<file path="src/rtl/sync_fifo_drain.sv">
// Read-side drain controller for sync_fifo: bursts words into a 2-entry skid buffer and a valid/ready stream.
// Optional FIFO_DRAIN_PARITY_EN adds out_parity, stored per word at capture.
module sync_fifo_drain #(
  parameter int WIDTH     = 16,
  parameter int CNT_BITS  = 5,
  parameter int BURST_MIN = 4
) (
  input  logic                clk,
  input  logic                reset,
  output logic                fifo_read,
  input  logic [WIDTH-1:0]    fifo_data,
  input  logic                fifo_empty,
  input  logic                fifo_full,
  input  logic [CNT_BITS-1:0] fifo_counter,
  input  logic                flush,
  output logic                out_valid,
  input  logic                out_ready,
  output logic [WIDTH-1:0]    out_data,
  output logic                busy,
  output logic [15:0]         words_sent
`ifdef FIFO_DRAIN_PARITY_EN
  ,
  output logic                out_parity
`endif
);

  localparam logic [0:0] IDLE  = 1'b0;
  localparam logic [0:0] DRAIN = 1'b1;
  localparam logic [CNT_BITS-1:0] L_BURST = CNT_BITS'(BURST_MIN);

  logic [0:0]       r_state;
  logic [0:0]       w_state_nxt;
  logic             r_pend;
  logic [1:0]       r_occ;
  logic [WIDTH-1:0] r_buf0;
  logic [WIDTH-1:0] r_buf1;
  logic [15:0]      r_words;
  logic             w_pop;
  logic [1:0]       w_outst;
  logic             w_trigger;

  assign w_pop     = out_valid && out_ready;
  // pop implies occ >= 1, so this never wraps below zero
  assign w_outst   = r_occ + {1'b0, r_pend} - {1'b0, w_pop};
  assign w_trigger = !fifo_empty && ((fifo_counter >= L_BURST) || fifo_full || flush);
  assign fifo_read = (r_state == DRAIN) && !fifo_empty && (w_outst < 2'd2);

  assign out_valid  = (r_occ != 2'd0);
  assign out_data   = r_buf0;
  assign busy       = (r_state == DRAIN);
  assign words_sent = r_words;

  always_comb begin
    w_state_nxt = r_state;
    case (r_state)
      IDLE:    if (w_trigger) w_state_nxt = DRAIN;
      DRAIN:   if (fifo_empty && (r_occ == 2'd0) && !r_pend) w_state_nxt = IDLE;
      default: w_state_nxt = IDLE;
    endcase
  end

  always_ff @(posedge clk) begin
    if (reset) begin
      r_state <= IDLE;
      r_pend  <= 1'b0;
      r_occ   <= 2'd0;
      r_buf0  <= '0;
      r_buf1  <= '0;
      r_words <= '0;
    end else begin
      r_state <= w_state_nxt;
      r_pend  <= fifo_read;
      if (w_pop) r_words <= r_words + 16'd1;
      // buf0 is always the head; buf1 only holds the second word when occ==2
      case ({r_pend, w_pop})
        2'b10: begin
          if (r_occ == 2'd0) r_buf0 <= fifo_data;
          else               r_buf1 <= fifo_data;
          r_occ <= r_occ + 2'd1;
        end
        2'b01: begin
          r_buf0 <= r_buf1;
          r_occ  <= r_occ - 2'd1;
        end
        2'b11: begin
          if (r_occ == 2'd1) begin
            r_buf0 <= fifo_data;
          end else begin
            r_buf0 <= r_buf1;
            r_buf1 <= fifo_data;
          end
        end
        default: ;
      endcase
    end
  end

`ifdef FIFO_DRAIN_PARITY_EN
  logic r_par0;
  logic r_par1;
  logic w_cap_par;

  assign w_cap_par  = ^fifo_data;
  assign out_parity = r_par0;

  always_ff @(posedge clk) begin
    if (reset) begin
      r_par0 <= 1'b0;
      r_par1 <= 1'b0;
    end else begin
      case ({r_pend, w_pop})
        2'b10: begin
          if (r_occ == 2'd0) r_par0 <= w_cap_par;
          else               r_par1 <= w_cap_par;
        end
        2'b01: r_par0 <= r_par1;
        2'b11: begin
          if (r_occ == 2'd1) begin
            r_par0 <= w_cap_par;
          end else begin
            r_par0 <= r_par1;
            r_par1 <= w_cap_par;
          end
        end
        default: ;
      endcase
    end
  end
`endif

endmodule

</file>
<file path="config.mk">
export PLATFORM = asap7
export DESIGN_NAME = sync_fifo_drain
export DESIGN_NICKNAME = d
export VERILOG_FILES = /design/src/rtl/sync_fifo_drain.sv
export SDC_FILE = /design/constraint.sdc
export NUM_CORES = 1
export LEC_CHECK = 0
export BUFFER_PORTS_ARGS = -buffer_cell BUFx4_ASAP7_75t_R
export CAP_MARGIN = 20
export CORE_ASPECT_RATIO = 1.1
export CORE_MARGIN = 1
export CORE_UTILIZATION = 45
export CORNER = TC
export CTS_CLUSTER_SIZE = 40
export DETAILED_ROUTE_END_ITERATION = 10
export HOLD_SLACK_MARGIN = 5.0
export PLACE_DENSITY_LB_ADDON = 0.2
export SYNTH_ARGS = -nofsm -noshare
export SYNTH_HDL_FRONTEND = slang
export SYNTH_SLANG_ARGS = --single-unit
</file>
<file path="constraint.sdc">
# times in ps, capacitances in fF
create_clock -name clk -period 390 [get_ports clk]
set_input_delay 39 -clock clk [delete_from_list [all_inputs] [get_ports clk]]
set_output_delay 39 -clock clk [all_outputs]
set_load 2 [all_outputs]
</file>
==> results of run 1 <==
metal layers:
layer,track usage,share of wire,vias up
M1,-,-,1033
M2,0.151,0.41,1315
M3,0.137,0.48,123
M4,0.0267,0.080,29
M5,0.0215,0.033,0
M6,0,0,0
M7,0,0,-
Yosys cell counts:
cell type  number  area (sq um)
NOR3x1          2         0.321
OR3x1           6         0.525
AND2x2          9         0.787
AND3x1          6         0.525
NAND2x1        33          2.89
NOR2x1          5         0.437
AOI211x1        1         0.175
AOI21x1         1         0.117
OA31x2          2         0.437
OR2x2          20          1.75
BUFx3           3         0.262
AND5x1          2         0.233
OR5x1           4         0.467
AND4x1          3         0.306
AND2x4          1         0.146
INVx1          41          1.79
INVx4           1        0.0875
XNOR2x2         4         0.642
OAI21x1         5         0.583
OR4x1           6         0.612
AND5x2          1         0.292
DFFHQNx1       52          15.2
BUFx2           9         0.656
OA21x2          7         0.714
BUFx6f          2         0.292
AO21x1          5         0.437
BUFx4f          1         0.117
OA211x2        21          2.45
AO32x1         16          1.87
OAI22x1         1         0.146
cells by family after synthesis:
group | after synthesis | share of synthesized area
flops | 52 | 0.430
compound gates | 59 | 0.197
xor+xnor | 4 | 0.0182
simple gates | 98 | 0.264
buf+inv | 57 | 0.0911
state kept, by name, indices dropped and copies added (netlist names):
register / flops
out_data: 16
r_pend: 1
busy: 1
r_buf1: 16
words_sent: 16
r_occ: 2
where the power goes:
part	switching (mW)	internal, mW	total [mW]
logic	0.0116	0.0158	0.0274
clock network	0.0498	0.0275	0.0773
registers	0.00126	0.160	0.161
area by class of cell:
cell class	count	area, sq um
flip-flops and latches	52	15.2
inverters	42	1.88
fillers	426	33.8
clock inverters	1	0.0729
multi-input cells	161	16.9
repair buffers	64	6.43
clock buffers	7	0.642
well taps	68	1.98
path summary, 6_finish.rpt:
path	start	slack [ps]	to	cells after the start
worst min register to register	out_data[10]	62	out_data[10]	2
worst max register to register	r_occ[0]	89	out_data[12]	5
worst min-delay path	reset	11	words_sent[13]	3
worst max-delay path	r_occ[0]	56	fifo_read	5
worst reg2reg max path, delay by kind of cell, from the launching register on:
| kind | cells | stage delay (ps) |
|---|---|---|
| and+or+nand+nor | 2 | 90 |
| AOI/OAI and AO/OA | 2 | 104 |
| DFF | 1 | 83 |
| buffers and inverters | 1 | 11 |
cell usage in the layout, fill, tap and decap left out, drive strengths merged, types with 2 or more instances in the layout:
| master | synthesis | final |
|---|---|---|
| BUF | 15 | 71 |
| DFFHQN | 52 | 52 |
| INV | 42 | 43 |
| NAND2 | 33 | 33 |
| OA211 | 21 | 21 |
| OR2 | 20 | 20 |
| AO32 | 16 | 16 |
| AND2 | 10 | 10 |
| OA21 | 7 | 7 |
| OR4 | 6 | 6 |
| OR3 | 6 | 6 |
| AND3 | 6 | 6 |
| OAI21 | 5 | 5 |
| NOR2 | 5 | 5 |
| AO21 | 5 | 5 |
| OR5 | 4 | 4 |
| XNOR2 | 4 | 4 |
| AND4 | 3 | 3 |
| AND5 | 3 | 3 |
| NOR3 | 2 | 2 |
| OA31 | 2 | 2 |
per-stage QoR:
stage | area (sq um) | util | hold slack, ps
5_1_grt | 43.0 | 0.560 | 7.46
6_report | 43.0 | 0.560 | 11.1
4_1_cts | 43.0 | 0.559 | 5.18
3_3_place_gp | 42.2 | 0.549 | 62.9
2_1_floorplan | 35.2 | - | 51.1
3_5_place_dp | 42.2 | 0.549 | 63.5
==> flow_metrics.tcl, run 1 <==
set metrics [dict create \
    ys_seq_area_frac 0.430 \
    die_w_um 10.4 \
    gp_congestion 0.504 \
    hpwlAfterDp_um 447 \
    root_buffer "BUFx2" \
    vias_per_cell 6.33 \
    required_ps 351 \
    drv_slew 0 \
    cp.arrival_ps 295 \
    die_h_um 11.3 \
    routed_wirelength_um 639 \
    status "finished clean" \
    rsz0062_at_grt "false" \
    grt.total_usage 0.0689 \
    ys_warn_count 1 \
    dpl.cell_count 385 \
    grt_pass1_wl_mm 1.07 \
    slew_headroom 0.547 \
    drtAntennaViolNets 0 \
    worstSetupEndpointType "primary output" \
    drc 0 \
    cts_buffers 5 \
    max_freq_mhz 3000 \
    cts_resized 0 \
    setup_tns_ps 0 \
    die_area_sq_um 118 \
    finalHoldViolations 0 \
    path_max_fanout 6 \
    grt_max_degree 34 \
    m2Wirelength_um 261 \
    drtIter0Drc 74 \
    pre_cts_slack_ps 99.2 \
    ys_seq_elements 52 \
    fin_total_pwr_uw 266 \
    drive_above_1_share 0.422 \
    synth_cell_type_count 30 \
    cp-start-kind "flop" \
    slowest_delay_ps 83 \
    clock_sinks 52 \
    cts_tree "done" \
    postCtsSetupRepairBufs 0 \
    portBuffers 59 \
    drv_cap 0 \
    hold_buffers 1 \
    m3RoutedLength_um 304 \
    synthesis.nets 297 \
    fin_worst_skew_ps 5.12 \
    wl_m4_um 51 \
    finalSetupViolCount 0 \
    cp_num_buf_inv 2 \
    p_leak_nw 43.3 \
    wl_per_cell_um 1.62 \
    finalCritPeriodShare 0.856 \
    path_cells "OR4x1, OA211x2, OR3x1, INVx1, BUFx4" \
    diodes 0 \
    htree_levels 2 \
    vias 2500 \
    area_growth_pct 22.1 \
    fp-row-count 34 \
    period_minus_slack_ps 334 \
    p_per_area_nw_per_um2 6180 \
    core-area_sq_um 76.8 \
    setup_slack_ps 56.2 \
    hold_path_class "in -> reg" \
    initial_core_util 0.458 \
    synthCells 270 \
    firstDrtPassIters 3 \
    fin_cells 395 \
    grt_overflow 0 \
    clk_pin_slew_worst_paths_ps 47 \
    peakVddDrop_uv 1750 \
    clockBufferDepth 2 \
    io_pins 62 \
    syn_avg_cell_area_sq_um 0.130 \
    worst_pin_slew_ps 145 \
    crit_type "reg -> out" \
    cp_top_family "flip-flops" \
    fin_nets 353 \
    clk_latency_ps 57 \
    synth_area_sq_um 35.2 \
    grt_pass1_vias 2393 \
    crit_path_top_delay_cell "DFFHQNx1" \
]
No activity file was read; power rests on OpenSTA's default activity.
==> run 2: changes to the inputs <==
--- a/config.mk
+++ b/config.mk
@@ -14,7 +14,8 @@
 export CTS_CLUSTER_SIZE = 40
 export DETAILED_ROUTE_END_ITERATION = 10
 export HOLD_SLACK_MARGIN = 5.0
-export PLACE_DENSITY_LB_ADDON = 0.2
+export PLACE_DENSITY = 0.69
+export RECOVER_POWER = 50
 export SYNTH_ARGS = -nofsm -noshare
 export SYNTH_HDL_FRONTEND = slang
 export SYNTH_SLANG_ARGS = --single-unit
==> flow_metrics.tcl, run 2 (same netlist as run 1, synthesis figures left out) <==
set metrics [dict create \
    n_fill_cell 425 \
    crit_type "reg -> out" \
    layout_commonest_cell "BUFx4" \
    slowest_delay_ps 80 \
    die_area_sq_um 118 \
    switching_power_uw 65.7 \
    cts_tree "done" \
    clockPowerShare 0.354 \
    r2r_slack_ps 74 \
    required_ps 351 \
    m2Wirelength_um 251 \
    period_minus_slack_ps 333 \
    cts_resized 0 \
    finalSetupViolCount 0 \
    grt_overflow 0 \
    diodes 0 \
    drc 0 \
    gp_congestion 0.508 \
    worst_pin_slew_ps 143 \
    wl_per_cell_um 1.63 \
    power_frac_seq 0.552 \
    fin_nets 353 \
    grt_max_degree 33 \
    fin_cells 395 \
    fin_worst_skew_ps 5.54 \
    firstDrtPassIters 3 \
    peakVddDrop_uv 2220 \
    finalCritPeriodShare 0.855 \
    r2r_start "r_occ[0]" \
    die_w_um 10.4 \
    p_leak_nw 43.5 \
    wl_m4_um 58 \
    root_buffer "BUFx2" \
    switching_share 0.225 \
    fin_area_sq_um 43.3 \
    hold_path_class "in -> reg" \
    clk_latency_ps 59 \
    grt.total_usage 0.0699 \
    crit_path_top_delay_cell "DFFHQNx1" \
    hpwlAfterDp_um 451 \
    min_to "r_buf1[5]" \
    pre_cts_slack_ps 101 \
    slew_headroom 0.552 \
    clockBufferDepth 2 \
    r2r_cells 5 \
    worstSetupEndpointType "primary output" \
    io_pins 62 \
    vias 2447 \
    setup_tns_ps 0 \
    grt_pass1_vias 2470 \
    setup_slack_ps 56.6 \
    rr_endpoint "out_data[13]" \
    path_cells "OR4x1, OA211x2, OR3x1, INVx1, BUFx4" \
    p_per_area_nw_per_um2 6740 \
    cp.arrival_ps 294 \
    final_cell_mix "BUFx4 (59), DFFHQNx1 (52), INVx1 (42)" \
    max_freq_mhz 3000 \
    clk_pin_slew_worst_paths_ps 50 \
    postCtsSetupRepairBufs 0 \
    clock_sinks 52 \
    htree_levels 2 \
    grt_pass1_wl_mm 1.08 \
    cp-start-kind "flop" \
    finalHoldViolations 0 \
    combPwrFrac 0.093 \
    fin_total_pwr_uw 292 \
    routed_wirelength_um 644 \
    core-area_sq_um 76.8 \
    drv_cap 0 \
    fp-row-count 34 \
    path_max_fanout 6 \
    intPower_uw 226 \
    drive_above_1_share 0.419 \
    hold_ws_ps 11.2 \
    vias_per_cell 6.19 \
    portBuffers 59 \
    area_growth_pct 22.8 \
    drv_slew 0 \
    rsz0062_at_grt "false" \
    drtAntennaViolNets 0 \
    timing.hold.worst_path_depth 2 \
    dpl.cell_count 385 \
    final_util 0.563 \
    dpl_cell_area_sq_um 42.2 \
    m3RoutedLength_um 309 \
    drtIter0Drc 58 \
    status "finished clean" \
    die_h_um 11.3 \
    cts_buffers 5 \
    hold_path.startpoint "fifo_data[5]" \
    initial_core_util 0.458 \
]
[run 2: cell count changes in the layout (fill, tap and decap cells not counted)]
cell / change
AND2x2: +1
AND2x4: -1
INVx1: +1
BUFx24: +1
BUFx3: -1
INVx4: -1
[run 2: repair_timing]
item | in CTS | in global routing
hold buffers | 2 | 0
hold endpoints to repair | 3 | 0
setup endpoints to repair | 0 | 0
[run 2: cell type report]
| class | count | area (sq um) | area share |
|---|---|---|---|
| clock buffer | 7 | 1.01 | 0.0232 |
| clock inverter | 1 | 0.0729 | 0.00168 |
| inverter | 42 | 1.84 | 0.0425 |
| multi-input combinational | 161 | 16.8 | 0.388 |
| sequential | 52 | 15.2 | 0.350 |
| tap | 68 | 1.98 | 0.0458 |
| timing repair buffer | 64 | 6.42 | 0.148 |
[run 2: worst max-delay path by stage]
stage / from / end / cells after the start
after CTS: r_occ[0] / fifo_read / 5
final: r_occ[0] / fifo_read / 5
after global placement: r_occ[0] / out_data[11] / 5
after detailed placement: r_occ[0] / words_sent[6] / 5
after floorplan: r_occ[0] / words_sent[13] / 5
after global routing: r_occ[0] / fifo_read / 5
[run 2: power groups by stage]
stage | clock (mW) | combinational (mW) | sequential, mW
after floorplan | 0 | 0.0155 | 0.168
after global placement | 0 | 0.0272 | 0.169
after detailed placement | 0 | 0.0273 | 0.169
after CTS | 0.104 | 0.0277 | 0.161
after global routing | 0.108 | 0.0287 | 0.161
final | 0.103 | 0.0273 | 0.161
[run 2: critical path: cells and delay by family, from the launching register on]
kind | cells | cell delay [ps]
AOI/OAI and AO/OA | 1 | 38
DFF | 1 | 80
and+or+nand+nor | 2 | 80
buffers and inverters | 2 | 37
[run 2: per-layer routing]
metal,track usage,up-vias,share of wire
M1,-,1033,-
M2,0.144,1266,0.39
M3,0.143,117,0.48
M4,0.0298,31,0.090
M5,0.0236,0,0.039
M6,0,0,0
M7,0,-,0
